<file path="src/rtl/id_ex_decode_ctrl.sv">
// RV32I decode stage and ID/EX pipeline register with load-use
// stall, taken-branch squash and illegal-opcode flagging.
//
// Ports:
//   clk, rst_n        clock, async active-low reset
//   ifid_instr/valid  instruction held in IF/ID
//   ex_branch_tkn     branch in EX taken; squash the ID slot
//   hazard_stall      comb load-use stall; pc/ifid write enables = ~stall
//   idex_*            registered control bundle and register indices
module id_ex_decode_ctrl #(
  parameter int ALUCTR_W  = 4,
  parameter int REG_AW    = 5,
  parameter bit HAZARD_EN = 1'b1
) (
  input  logic                clk,
  input  logic                rst_n,
  input  logic [31:0]         ifid_instr,
  input  logic                ifid_valid,
  input  logic                ex_branch_tkn,
  output logic                hazard_stall,
  output logic                pc_write_en,
  output logic                ifid_write_en,
  output logic                idex_valid,
  output logic                idex_branch,
  output logic                idex_memread,
  output logic                idex_memtoreg,
  output logic                idex_memwrite,
  output logic                idex_alusrc,
  output logic                idex_regwrite,
  output logic [1:0]          idex_ALUop,
  output logic [ALUCTR_W-1:0] idex_ALUctr,
  output logic [2:0]          idex_brf3,
  output logic [REG_AW-1:0]   idex_rs1,
  output logic [REG_AW-1:0]   idex_rs2,
  output logic [REG_AW-1:0]   idex_rd,
  output logic                idex_illegal
);

  typedef struct packed {
    logic                branch;
    logic                memread;
    logic                memtoreg;
    logic                memwrite;
    logic                alusrc;
    logic                regwrite;
    logic [1:0]          aluop;
    logic [ALUCTR_W-1:0] aluctr;
    logic [2:0]          brf3;
    logic                illegal;
  } ctrl_t;

  localparam logic [6:0] OP_R   = 7'b0110011;
  localparam logic [6:0] OP_LD  = 7'b0000011;
  localparam logic [6:0] OP_ST  = 7'b0100011;
  localparam logic [6:0] OP_IMM = 7'b0010011;
  localparam logic [6:0] OP_BR  = 7'b1100011;

  localparam logic [ALUCTR_W-1:0] A_ADD  = ALUCTR_W'(0);
  localparam logic [ALUCTR_W-1:0] A_SUB  = ALUCTR_W'(1);
  localparam logic [ALUCTR_W-1:0] A_AND  = ALUCTR_W'(2);
  localparam logic [ALUCTR_W-1:0] A_OR   = ALUCTR_W'(3);
  localparam logic [ALUCTR_W-1:0] A_XOR  = ALUCTR_W'(4);
  localparam logic [ALUCTR_W-1:0] A_SRL  = ALUCTR_W'(5);
  localparam logic [ALUCTR_W-1:0] A_SLL  = ALUCTR_W'(6);
  localparam logic [ALUCTR_W-1:0] A_SRA  = ALUCTR_W'(7);
  localparam logic [ALUCTR_W-1:0] A_SLT  = ALUCTR_W'(8);
  localparam logic [ALUCTR_W-1:0] A_SLTU = ALUCTR_W'(9);

  logic [6:0]        w_op;
  logic [2:0]        w_f3;
  logic [6:0]        w_f7;
  logic [REG_AW-1:0] w_rs1;
  logic [REG_AW-1:0] w_rs2;
  logic [REG_AW-1:0] w_rd;
  logic              w_is_r;
  logic              w_is_ld;
  logic              w_is_st;
  logic              w_is_imm;
  logic              w_is_br;
  logic              w_rs2_used;
  logic              w_haz;
  logic              w_bubble;
  logic              w_bad;
  ctrl_t             w_raw;
  ctrl_t             w_dec;

  ctrl_t             r_ctrl;
  logic              r_valid;
  logic [REG_AW-1:0] r_rs1;
  logic [REG_AW-1:0] r_rs2;
  logic [REG_AW-1:0] r_rd;

  assign w_op  = ifid_instr[6:0];
  assign w_f3  = ifid_instr[14:12];
  assign w_f7  = ifid_instr[31:25];
  assign w_rs1 = REG_AW'(ifid_instr[19:15]);
  assign w_rs2 = REG_AW'(ifid_instr[24:20]);
  assign w_rd  = REG_AW'(ifid_instr[11:7]);

  assign w_is_r   = (w_op == OP_R);
  assign w_is_ld  = (w_op == OP_LD);
  assign w_is_st  = (w_op == OP_ST);
  assign w_is_imm = (w_op == OP_IMM);
  assign w_is_br  = (w_op == OP_BR);

  always_comb begin
    w_raw = '0;
    w_bad = 1'b0;
    unique case (1'b1)
      w_is_r: begin
        w_raw.regwrite = 1'b1;
        w_raw.aluop    = 2'b10;
        if (w_f7 != 7'h00 && w_f7 != 7'h20) w_bad = 1'b1;
        case ({w_f7[5], w_f3})
          4'b0000: w_raw.aluctr = A_ADD;
          4'b1000: w_raw.aluctr = A_SUB;
          4'b0001: w_raw.aluctr = A_SLL;
          4'b0010: w_raw.aluctr = A_SLT;
          4'b0011: w_raw.aluctr = A_SLTU;
          4'b0100: w_raw.aluctr = A_XOR;
          4'b0101: w_raw.aluctr = A_SRL;
          4'b1101: w_raw.aluctr = A_SRA;
          4'b0110: w_raw.aluctr = A_OR;
          4'b0111: w_raw.aluctr = A_AND;
          default: w_bad = 1'b1;
        endcase
      end
      w_is_ld: begin
        w_raw.memread  = 1'b1;
        w_raw.memtoreg = 1'b1;
        w_raw.regwrite = 1'b1;
        w_raw.alusrc   = 1'b1;
      end
      w_is_st: begin
        w_raw.memwrite = 1'b1;
        w_raw.alusrc   = 1'b1;
      end
      w_is_imm: begin
        w_raw.regwrite = 1'b1;
        w_raw.alusrc   = 1'b1;
        w_raw.aluop    = 2'b10;
        case (w_f3)
          3'b000:  w_raw.aluctr = A_ADD;
          3'b010:  w_raw.aluctr = A_SLT;
          3'b011:  w_raw.aluctr = A_SLTU;
          3'b100:  w_raw.aluctr = A_XOR;
          3'b110:  w_raw.aluctr = A_OR;
          3'b111:  w_raw.aluctr = A_AND;
          3'b001: begin
            w_raw.aluctr = A_SLL;
            if (w_f7 != 7'h00) w_bad = 1'b1;
          end
          default: begin
            if (w_f7 == 7'h00)      w_raw.aluctr = A_SRL;
            else if (w_f7 == 7'h20) w_raw.aluctr = A_SRA;
            else                    w_bad = 1'b1;
          end
        endcase
      end
      w_is_br: begin
        w_raw.branch = 1'b1;
        w_raw.aluop  = 2'b01;
        w_raw.aluctr = A_SUB;
        w_raw.brf3   = w_f3;
        if (w_f3 == 3'b010 || w_f3 == 3'b011) w_bad = 1'b1;
      end
      default: w_bad = 1'b1;
    endcase
  end

  // Unsupported encodings carry no side effects, only the flag.
  always_comb begin
    w_dec = w_raw;
    if (w_bad) begin
      w_dec         = '0;
      w_dec.illegal = 1'b1;
    end
  end

  assign w_rs2_used = w_is_r | w_is_st | w_is_br;

  assign w_haz = HAZARD_EN && r_valid && r_ctrl.memread
              && (r_rd != '0) && ifid_valid
              && ((w_rs1 == r_rd)
                  || (w_rs2_used && (w_rs2 == r_rd)));

  // A squashed (wrong-path) instruction never stalls.
  assign hazard_stall  = w_haz & ~ex_branch_tkn;
  assign pc_write_en   = ~hazard_stall;
  assign ifid_write_en = ~hazard_stall;

  assign w_bubble = ex_branch_tkn | hazard_stall | ~ifid_valid;

  // Indices load even on a bubble so forwarding sees them.
  always_ff @(posedge clk or negedge rst_n) begin
    if (!rst_n) begin
      r_ctrl  <= '0;
      r_valid <= 1'b0;
      r_rs1   <= '0;
      r_rs2   <= '0;
      r_rd    <= '0;
    end else begin
      r_rs1 <= w_rs1;
      r_rs2 <= w_rs2;
      r_rd  <= w_rd;
      if (w_bubble) begin
        r_ctrl  <= '0;
        r_valid <= 1'b0;
      end else begin
        r_ctrl  <= w_dec;
        r_valid <= 1'b1;
      end
    end
  end

  assign idex_valid    = r_valid;
  assign idex_branch   = r_ctrl.branch;
  assign idex_memread  = r_ctrl.memread;
  assign idex_memtoreg = r_ctrl.memtoreg;
  assign idex_memwrite = r_ctrl.memwrite;
  assign idex_alusrc   = r_ctrl.alusrc;
  assign idex_regwrite = r_ctrl.regwrite;
  assign idex_ALUop    = r_ctrl.aluop;
  assign idex_ALUctr   = r_ctrl.aluctr;
  assign idex_brf3     = r_ctrl.brf3;
  assign idex_illegal  = r_ctrl.illegal;
  assign idex_rs1      = r_rs1;
  assign idex_rs2      = r_rs2;
  assign idex_rd       = r_rd;

endmodule

</file>
<file path="config.mk">
export PLATFORM = ihp-sg13g2
export DESIGN_NAME = id_ex_decode_ctrl
export DESIGN_NICKNAME = d
export VERILOG_FILES = /design/src/rtl/id_ex_decode_ctrl.sv
export SDC_FILE = /design/constraint.sdc
export NUM_CORES = 1
export LEC_CHECK = 0
export ABC_AREA = 1
export BUFFER_PORTS_ARGS = -buffer_cell sg13g2_buf_2
export CAP_MARGIN = 10
export CORE_ASPECT_RATIO = 1.1
export CORE_UTILIZATION = 50
export CTS_CLUSTER_SIZE = 8
export DETAILED_ROUTE_END_ITERATION = 16
export GPL_TIMING_DRIVEN = 0
export PLACE_DENSITY = 0.92
export SLEW_MARGIN = 40
export SYNTH_ARGS = -nofsm -noshare
export SYNTH_HDL_FRONTEND = slang
export SYNTH_SLANG_ARGS = --single-unit
</file>
<file path="constraint.sdc">
create_clock -name clk -period 2.1 [get_ports clk]
set_input_delay 0.21 -clock clk [delete_from_list [all_inputs] [get_ports clk]]
set_output_delay 0.21 -clock clk [all_outputs]
set_load 0.1 [all_outputs]
</file>
==> results of run 1 <==
-- flip-flops by register name, summed over array words and instances, names as in the netlist --
signal,flops
idex_ALUctr,4
idex_rs1,5
idex_brf3,3
idex_memwrite,1
idex_regwrite,1
idex_memread,1
idex_alusrc,1
idex_branch,1
idex_illegal,1
idex_rs2,5
idex_valid,1
idex_ALUop,1
idex_rd,5
-- worst max path at each step --
stage,from,endpoint,cells after the start
detailed placement,ifid_instr[3],idex_ALUctr[0],13
finish,idex_rd[3],pc_write_en,8
floorplan,idex_rd[3],hazard_stall,7
global placement,ifid_instr[3],pc_write_en,11
CTS,idex_rd[3],pc_write_en,8
global route,idex_rd[3],pc_write_en,8
-- cells by family (layout without fill, tap and decap cells) --
family                    after synthesis  after routing  synth area share [%]
buffers and inverters                  17            104                  5.54
DFF                                    30             30                  59.9
xor gates and xnor gates               10             10                  5.91
AOI/OAI and AO/OA                      11             11                  4.80
and+or+nand+nor                        65             65                  23.9
-- cell type report --
cell class,count,area [sq um]
clock inverter,2,10.9
multi-input combinational,86,849
sequential,30,1470
buffer,4,45.4
clock buffer,9,131
inverter,13,90.7
timing repair buffer,76,679
fill,252,1480
-- worst reg2reg max path, stage by stage (launching register included) --
cell             delay, ns
sg13g2_dfrbpq_1       0.22
sg13g2_xnor2_1        0.11
sg13g2_nand2_1        0.07
sg13g2_nor3_1         0.11
sg13g2_nand2_1        0.07
sg13g2_nand2_1        0.04
sg13g2_nand2_2        0.08
sg13g2_nand3_1        0.07
sg13g2_buf_8          0.08
sg13g2_buf_1          0.19
sg13g2_a21oi_1        0.08
-- synth_stat cells --
cell type	count	area (sq um)
sg13g2_nor2_1	11	79.8
sg13g2_dfrbpq_1	30	1470
sg13g2_buf_8	1	23.6
sg13g2_a21oi_2	1	14.5
sg13g2_inv_4	3	32.7
sg13g2_nand3_1	9	81.6
sg13g2_nor3_1	6	54.4
sg13g2_nand2_1	19	138
sg13g2_a21o_1	2	25.4
sg13g2_xor2_1	3	43.5
sg13g2_inv_1	8	43.5
sg13g2_inv_2	2	14.5
sg13g2_xnor2_1	7	102
sg13g2_nand2b_1	3	27.2
sg13g2_nand4_1	1	10.9
sg13g2_nor2_2	5	54.4
sg13g2_buf_1	3	21.8
sg13g2_a21oi_1	4	36.3
sg13g2_nand2_2	6	65.3
sg13g2_a221oi_1	1	14.5
sg13g2_o21ai_1	3	27.2
sg13g2_nor3_2	4	65.3
sg13g2_nor2b_1	1	9.07
-- power groups by stage --
stage	Sequential (mW)	Clock (mW)	Combinational [mW]
after detailed placement	0.791	0	0.138
after global routing	0.785	0.317	0.146
after floorplan	0.848	0	0.0267
final	0.784	0.285	0.138
after global placement	0.791	0	0.134
after CTS	0.784	0.292	0.139
-- cells in the final DEF, fill, tap and decap left out, drive strengths merged --
cell type  synthesis  routed
nand2             25      25
xor2               3       3
xnor2              7       7
inv               13      15
nand3              9       9
dfrbpq            30      30
nor3              10      10
a21oi              5       5
a221oi             1       1
nand2b             3       3
nand4              1       1
o21ai              3       3
nor2b              1       1
buf                4      89
a21o               2       2
nor2              16      16
-- routing by layer --
| metal | vias to the layer above | part of all wire (%) | GRT usage, % |
|---|---|---|---|
| Metal5 | - | 0 | 0 |
| Metal4 | 0 | 0.58 | 0 |
| Metal3 | 7 | 46 | 9.97 |
| Metal2 | 472 | 54 | 17.1 |
| Metal1 | 623 | - | - |
-- stage by stage --
stage	worst slack, ns	hold WS [ns]	util, %
after detailed placement	0.614	0.301	65.9
after global routing	0.581	0.0582	68.8
after floorplan	0.222	0.242	-
final	0.705	0.0806	68.8
after global placement	0.725	0.301	65.0
after CTS	0.698	0.0744	68.8
==> out/summary.md, run 1 <==
For hold timing, the worst endpoint is idex_rd[3]. The number of clock sinks was 30; the number of cells on the worst hold path was 1. Headroom to the max-slew limit came out at 90.9%.

The logs give 0.565 for the routability congestion estimate and 65.0% for the proportion of power drawn by flip-flops and latches. In the final layout, the share of cells above drive strength 1 is 45.9%. Setup violations remaining at the end of the flow were counted as 0. The sum of buffers and inverters on the critical path came out at 2. The tools report the number of global-route vias before repair as 1104. Clock-pin slew was measured on the worst setup and hold paths at 0.04 ns. For this floorplan the total number of well-tap instances is 0.

From synthesis to final layout, the design area changed by 33.4%. Counting the buffers created by CTS gives 9. Sort of element at the end of the critical path: an output port. The floorplan die width was 102 um; the summed instance area of the synthesized netlist was 2450 sq um. After routing the design area is 3270 sq um.

The total power divided by cell area works out to 369 nW/um^2. The clock reaches the later pin of the worst-skew pair after 0.21 ns. The number of register bits inferred by synthesis was 30. The run finished with clean final reports. The portion of the post-synthesis area used by sequential elements is 59.9%. The worst hold path begins at ifid_instr[10]. The final-report hold violation count is 0. The critical path's top delay family is simple AND/OR/NAND/NOR gates. Once layout is complete, the cells apart from fillers number 220. The total track usage was 6.53%; the average wire length per cell after detail routing was 22.7 um. Setup repair after global routing left no endpoint under its margin. Based on the critical path, the design can be clocked at up to 717 MHz. The run gives 0.00198 V as the maximum vdd drop. Synthesis produced 133 cells.

TritonCTS built the clock tree. Of all nets on the critical path, the largest fanout is 5. From bottom edge to top edge, the die measures 108 um.

Number of library cell types mapped by synthesis: 23. The tools report the count of synthesis-stage warnings from yosys as 1. The routed layout has 1102 vias. The run gives 0 as the initial antenna violation count. The root buffer cell was sg13g2_buf_4. For the total count of max-transition violations in the final report, the log shows 0. The internal portion of the total power is 0.978 mW.

The number of antenna diodes in the final layout is 0. The region available for standard cell placement spans 4760 sq um. Hold repair after CTS inserted 0 buffers.

The boundary pin count is 71. The power share of the clock group is 23.6%, and the setup skew after layout is 0.00407 ns. The tools report the length of the first detailed-routing pass in iterations as 4. The final-layout setup total negative slack is 0 ns, and the maximum count of clock buffers along a single path is 2. The mean instance size in the synthesized netlist works out to 18.5 sq um. The final critical delay including setup and external delays was 1.39 ns. Detailed routing placed a total of 2280 um of wire on Metal3.

Critical setup path kind: reg -> out. For the pin with the worst max-slew slack, the measured transition is 0.229 ns. The run gives 169 as the synthesized netlist net count. The cell that appears most often on the critical path is sg13g2_nand2_1.

The worst register-to-register path begins at idex_rd[3]. The number of cells in the design after placement is 209. The leakage component of the power was 110 nW. The delay of the slowest cell on the worst path is 0.22 ns.

The worst setup path is launched from a flip-flop. In this run the post-CTS setup repair buffer count came out at 0. The number of routed nets with antenna violations came out at 0. Entering global routing, the biggest net connects 9 pins. The tools report the half-perimeter wire length after placement as 4180 um. The worst-path cell with the longest stage delay was sg13g2_dfrbpq_1.

The classification of the worst-slack hold path is in -> reg. In this run the critical register-to-register path is captured at idex_ALUctr[0]. The logs give 5000 um for the wire length reported by the detailed router and 0.229 mW for the net switching power figure. At the worst endpoint, the arrival time is 1.18 ns.

In the finished design, the share of the clock period the worst path needs comes to 66.4%. The first routing iteration left 75 violations. The placed instance area is 3130 sq um, and the worst reg2reg path depth is 10.

The DRC violations left is 0, and the area of the die is 11000 sq um. After the last flow step, the layout net total stands at 256. The signal on the critical path passes through xnor2_1 > nand2_1 > nor3_1 > nand2_1 > nand2_1 > nand2_2 > buf_1 > buf_2. The overall power was 1.21 mW. The tool flagged a number of max-cap violations equal to 0. In this run the core area contains 19 standard-cell rows. For the global-route wire length before repair, the log shows 7660 um. Across all register-to-register paths, the minimum setup slack is 0.85 ns. At the worst endpoint, the required time is 1.89 ns. In this run switching power makes up 19.0% of total power. The number of levels the H-tree was split into is 3.

The detailed router put a total of 2690 um of wire on Metal2. In the detailed route, the total length drawn on Metal4 is 29 um. The remaining global-route overflow is 0. The number of gates given a new drive strength after cts was 0.

The run gives 51.6% as the effective utilization at floorplan. Combinational logic is responsible for 11.4% of the overall power. The max-fanout violation count came out at 0. Port buffering added 70 buffers. Dividing the detail-routed via count by the number of cells gives 5.01.
No activity file was read; power rests on OpenSTA's default activity.
==> inputs of run 2 (changes only) <==
- CORE_UTILIZATION: 50 -> 47
- PLACE_DENSITY: 0.92 -> 0.88
- clock period: 2.1 -> 1.3 ns (I/O delays scaled with it)
==> run 2 against run 1 <==
Setup slack worse by 0.65 ns. Critical path depth is the same. Clock-buffer cell count is 5 higher. Critical path type unchanged.
==> out/summary.md, run 2 (synthesized netlist as in run 1, its figures left out) <==
The critical path is of the reg -> out type. In the routed design, unresolved DRC markers number 0. The maximum count of clock buffers along a single path was 2. At the pin with the least slew margin, the transition time is 0.223 ns.

Worst min-delay path startpoint: ifid_instr[23]. The placed instance area was 3160 sq um; the share of the clock period used by the worst path after layout was 95.4%. Setup skew after layout: 0.00594 ns.

Setup violations remaining at the end of the flow were counted as 0. In this run the worst path has a maximum fanout of 5. The logs give 5030 um for the wire length reported by the detailed router and 0 ns for the final-layout setup total negative slack.

For this block, the initial DRC count from the detailed router was 111. The number of global-route vias before repair came out at 1234. Setup repair after global routing could not meet its margin everywhere. In this run the count of I/O pins placed on the die edge is 71. For the leakage component of the power, the log shows 117 nW. The commonest non-fill, non-tap cell in the layout was sg13g2_buf_2. The max-fanout violation count was 0; the number of core rows was 19. For this run, the share of the core covered by cells in the final layout is 70.3%.

For this configuration, the core starts out at a cell density of 49.8%. The total power divided by cell area was 584 nW/um^2; the worst reg2reg path depth was 10. The number of nets at the end of the flow was 262. STA classifies the critical path startpoint as a flip-flop. The number of clock sinks is 30. The number of inserted filler cells in the final layout was 229. The flow inserted 0 tap cells. Dividing the detail-routed via count by the number of cells gives 4.97.

Summing all non-filler instances in the final layout gives an area of 3470 sq um. Based on the critical path, the design can be clocked at up to 807 MHz. The critical path ends at pc_write_en. Compared with the post-synthesis result, the final layout area differs by 41.2%.

The worst register-to-register path ends at idex_ALUctr[0]. The tools report the final antenna diode count as 0. Initial antenna violation count: 0.

The logs give 0.0198 ns for the worst hold-check slack and 91.1% for the remaining max-slew budget at the tightest pin. The final route contains 1149 vias. The tools report the number of levels the H-tree was split into as 3. The tools report the total count of max-transition violations in the final report as 0. For the half-perimeter wire length after placement, the log shows 4060 um. The run finished with clean final reports. The floorplan step defined a die boundary enclosing 11500 sq um. Entering global routing, the biggest net connects 9 pins. VDD sags by at most 0.00589 V. The beginning of the worst register-to-register path is idex_rd[4]. TritonCTS built the clock tree. STA puts the critical path data required time at 1.17 ns. After clock tree synthesis, the clock-pin slew on the worst setup and hold paths is 0.04 ns.

At the worst endpoint, the arrival time is 1.11 ns. The congestion estimate from routability-driven global placement came to 0.553. Tracing the worst setup path back leads to its startpoint at idex_rd[4]. STA classifies the critical path endpoint as an output port.

In this run the worst hold path is classified as in -> reg. For this run, the detailed router's first-pass iteration total came to 4. After detailed routing, the average wire length per cell comes to 21.8 um. The core region area is 4930 sq um.

For the worst-skew pair, the clock arrives at the later sink with an insertion delay of 0.21 ns. The first global-routing pass estimated 7690 um of wire. Global routing used 6.17% of the available tracks across all layers.

The tools report the overall power as 2.02 mW. Subtracting the final worst setup slack from the clock period gives 1.24 ns. Port buffering added 70 buffers.

The share of cells above drive strength 1 works out to 47.6%. The die is 111 um tall. The run gives 0 as the final-report hold violation count.

The tools report the root buffer cell as sg13g2_buf_4. The setup slack on the worst flop-to-flop path is 0.11 ns. Floorplan die width: 104 um. Clock tree synthesis inserted a total of 9 buffers. After global routing the overflow that remains totals 0. The top cell types in the final layout, fill and taps aside, are 68 x sg13g2_buf_2, 25 x sg13g2_dfrbpq_1, 19 x sg13g2_nand2_1. In this run the remaining antenna-violating nets after routing total 0. The tool flagged a number of max-cap violations equal to 0.
[run 2: changes by cell type in the layout (fill, tap and decap cells not counted)]
cell	previous run	this run
sg13g2_dfrbpq_2	0	5
sg13g2_inv_4	3	4
sg13g2_dfrbpq_1	30	25
sg13g2_buf_2	70	68
sg13g2_inv_1	10	9
sg13g2_nor3_1	6	5
sg13g2_buf_4	9	11
sg13g2_nor3_2	4	5
sg13g2_dlygate4sd3_1	0	5
sg13g2_buf_8	1	3
sg13g2_buf_1	9	13
[run 2: how the worst min path moves through the flow]
stage / endpoint / slack, ns / cells past startpoint
finish: idex_rs2[3] / 0.02 / 1
detailed placement: idex_rd[1] / 0.22 / 1
CTS: idex_rd[1] / 0.001 / 1
global route: idex_rs2[4] / 0.002 / 1
global placement: idex_rd[0] / 0.22 / 1
floorplan: idex_rd[0] / 0.16 / 0
[run 2: power by group]
part           switching [mW]  total [mW]  internal [mW]
Sequential            0.00878        1.27           1.26
Combinational           0.158       0.232         0.0742
Clock                   0.223       0.523          0.300
Total                   0.390        2.02           1.64
[run 2: per-layer routing]
| metal | global-route usage [%] | vias to the layer above | wire length [um] |
|---|---|---|---|
| Metal1 | - | 639 | - |
| Metal2 | 17.0 | 485 | 2820 |
| Metal3 | 8.73 | 25 | 2040 |
| Metal4 | 0 | 0 | 170 |
| Metal5 | 0 | - | 0 |
[run 2: stage by stage]
step	worst slack, ns	cells
after floorplan	-0.131	133
after global placement	0.0402	203
after detailed placement	-0.106	209
after CTS	0.00541	225
after global routing	-0.0171	231
final	0.0601	231
[run 2: cell type report]
| class | count | area [sq um] | share of cell area (%) |
|---|---|---|---|
| flip-flops and latches | 30 | 1480 | 42.7 |
| multi-input cells | 86 | 856 | 24.7 |
| repair buffers | 82 | 804 | 23.2 |
| clock buffers | 14 | 167 | 4.82 |
| inverters | 13 | 96.2 | 2.77 |
| plain buffers | 4 | 52.6 | 1.52 |
| clock inverters | 2 | 10.9 | 0.314 |
[run 2: worst max-delay path, cell delays in order, from the launching register on]
cell and delay [ns]:
sg13g2_dfrbpq_2 0.21, sg13g2_xnor2_1 0.09, sg13g2_nand2_1 0.07, sg13g2_nor3_2 0.10
sg13g2_nand2_1 0.07, sg13g2_nand2_1 0.05, sg13g2_nand2_2 0.11, sg13g2_buf_4 0.11
sg13g2_buf_8 0.10
[run 2: repair_timing]
item	in CTS	in global routing
endpoints found under the setup margin	1	11
hold buffers	0	5
setup buffers	0	1
gates cloned	0	0
pin swaps	0	0
hold endpoints to repair	0	5
gates resized for setup	1	5
==> inputs of run 3 (changes only) <==
- SETUP_SLACK_MARGIN: default -> 0.3
==> run 3 against run 2 <==
Sequential cell count did not move. Register-to-register slack got worse by 0.07 ns. Worst hold slack improved by 0.0037 ns. Fmax fell by 4.2%. Die area did not move. Clock-buffer cell count fell by 2. Via count rose by 8.3%. First-iteration DRC count rose by 40%. Non-clock buffer count rose by 14. Critical path type unchanged.
==> out/summary.md, run 3 (synthesized netlist as in run 1, its figures left out) <==
The internal portion of the total power is 1.63 mW. Counting cells, the worst reg-to-reg path comes to 12. Along the worst path, the maximum fanout reaches 3. In the routed design, unresolved DRC markers number 0. The final setup violation count was 0; the number of buffers created by CTS was 9. The reg-to-reg critical path endpoint is idex_branch.

The die height was 111 um. The number of global-route vias before repair was 1230; the initial antenna violation count was 0. Worst-path cell with the longest stage delay: sg13g2_dfrbpq_2. The number of cells on the worst hold path is 1.

The routability congestion estimate was 0.561; the total count of max-transition violations in the final report was 0. The type of origin of the critical path is a flip-flop. Of the total power, combinational logic draws 12.8%.

The sink of the worst hold path is idex_rs1[4]. Global-route wire length before repair: 8770 um. The tools report the maximum operating frequency as 773 MHz. The tapcell count was 0; the share of cells above drive strength 1 was 49.8%. The run gives 9 as the largest net degree at the start of global routing. The leakage component of the power is 106 nW, and the per-cell via count in the routed design is 5.12. The total power divided by cell area was 538 nW/um^2. Summing all multi-input logic gate instances after layout gives 891 sq um. The count of routing violations after the opening detailed-route iteration came out at 155. The critical setup path kind was reg -> out.

The routed design uses 2550 um of Metal3 wire. In the final design database the tool counted 276 nets. The logs give 292 um for the wire length on Metal4 and 0 for the final antenna diode count. Once routing completed, OpenROAD measured the worst setup slack at 0.00578 ns. The first detailed-routing pass ran for 4 iterations. For the worst setup path, the data required time is 1.17 ns. The area of all placed cells without fillers is 3800 sq um. The remaining global-route overflow was 0. Grouping stages by cell kind, the critical path spends the most delay in simple AND/OR/NAND/NOR gates.

The worst hold path belongs to the class in -> reg. The effective utilization at floorplan is 49.8%. The floorplan has 19 rows. Clock tree synthesis found a total of 30 sinks. The utilization after layout was 77.1%; the Metal2 routed wirelength after detailed routing was 3720 um. After layout, the worst path uses 99.6% of the clock period. At the pin with the least slew margin, the transition time is 0.235 ns. Clock-pin slew was measured on the worst setup and hold paths at 0.04 ns. In the layout the commonest cells are 68 x sg13g2_buf_2, 25 x sg13g2_dfrbpq_1, 16 x sg13g2_nand2_1. Across the VDD grid, the largest voltage drop is 0.00240 V. The flow ran to the end, and the final reports show no timing, DRC or antenna violations.

For flop-to-flop paths, the worst setup slack is 0.04 ns. Setup repair after global routing could not meet its margin everywhere. The root buffer cell is sg13g2_buf_4.

Measured against its own limit, the worst slew margin works out to 90.6%. The worst hold-check slack is 0.0234 ns, and the total track usage is 7.23%. The number of cells in the design after placement was 209.

The floorplan die width was 104 um. In this run the top signal layer used is Metal4. The routed design could run at a clock period as short as 1.29 ns. For this run, the slowest stage of the critical path takes 0.20 ns.

The worst setup timing slack at the placement stage was -0.148 ns. The finished layout holds 243 standard cells, fillers aside. The HPWL after detailed placement is 4290 um. The placed instances occupy a cell area of 3160 sq um. Insertion delay of the later-clocked pin in the worst-skew pair: 0.22 ns. The max-cap violation count came out at 0. The overall power is 2.04 mW, and the total number of vias is 1244. The critical path goes through xnor2_1 > nand2_2 > nor3_2 > nand2_2 > nand2_2 > nand2_2 > buf_8 > inv_8 > buf_16. TritonCTS built the clock tree.

In this run the most critical hold path is launched from ifid_instr[19]. Net switching is 20.1% of the power. Together, buffers and inverters on the worst path number 3. Maximum count of clock buffers along a single path: 2. The area of all sequential standard cells is 1480 sq um, and the core region area is 4930 sq um. STA classifies the critical path endpoint as an output port. The count of buffers added on input and output ports is 70.

The most numerous cell type found on the critical path is sg13g2_nand2_2. Pin placement for this block handled 71 I/O pins. Of the total power, the clock network draws 25.0%.

Clock skew on the completed layout was measured at 0.00769 ns. After filler insertion, the fill cell instance count of the layout stands at 193. The layout-stage area growth over the synthesis result came out at 54.8%. Final-layout setup total negative slack: 0 ns. The commonest non-fill, non-tap cell in the layout was sg13g2_buf_2.

The arrival time reported for the critical path endpoint was 1.16 ns; the final-report hold violation count was 0. The die covers 11500 sq um. The startpoint identified for the worst register-to-register timing path is idex_rd[2]. The tools report the max-fanout violation count as 0.

The wire length reported by the detailed router was 6560 um. Dividing the detail-routed wire length by the instance count gives 27.0 um. In this run the number of H-tree levels came out at 3. The net switching power figure is 0.410 mW. The number of routed nets with antenna violations was 0.

The run gives 62.2% as the proportion of power drawn by flip-flops and latches.
[run 3: repair_timing]
item,4_1_cts,5_1_grt
endpoints found under the setup margin,18,18
resized for setup,18,7
setup buffers,6,1
pin swaps,6,3
hold buffers,3,10
gates cloned,0,0
endpoints found under the hold margin,3,10
[run 3: how the worst max path moves through the flow]
| stage | endpoint | from | slack (ns) | cells after the start |
|---|---|---|---|---|
| after floorplan | idex_ALUctr[0] | idex_rd[3] | -0.13 | 9 |
| after detailed placement | idex_brf3[1] | ifid_instr[3] | -0.15 | 13 |
| after global routing | hazard_stall | idex_rd[2] | -0.09 | 9 |
| final | hazard_stall | idex_rd[2] | 0.006 | 9 |
| after CTS | hazard_stall | idex_rd[2] | 0.06 | 9 |
| after global placement | pc_write_en | ifid_instr[3] | 0.04 | 11 |
[run 3: power groups by stage]
stage               combinational [mW]  sequential, mW  clock, mW
floorplan                       0.0439            1.37          0
global placement                 0.218            1.28          0
detailed placement               0.225            1.28          0
CTS                              0.236            1.27      0.505
global route                     0.275            1.27      0.570
finish                           0.261            1.27      0.512
[run 3: per-layer routing]
layer,global-route usage (%),vias to the layer above
Metal5,0,-
Metal4,0.547,0
Metal3,10.2,36
Metal2,19.5,544
Metal1,-,664
[run 3: cell type report]
cell class	count	share of cell area, %
Sequential cell	30	38.9
Timing Repair Buffer	96	28.9
Clock inverter	2	0.287
Multi-Input combinational cell	86	23.4
Clock buffer	12	4.01
Buffer	4	1.67
Inverter	13	2.72
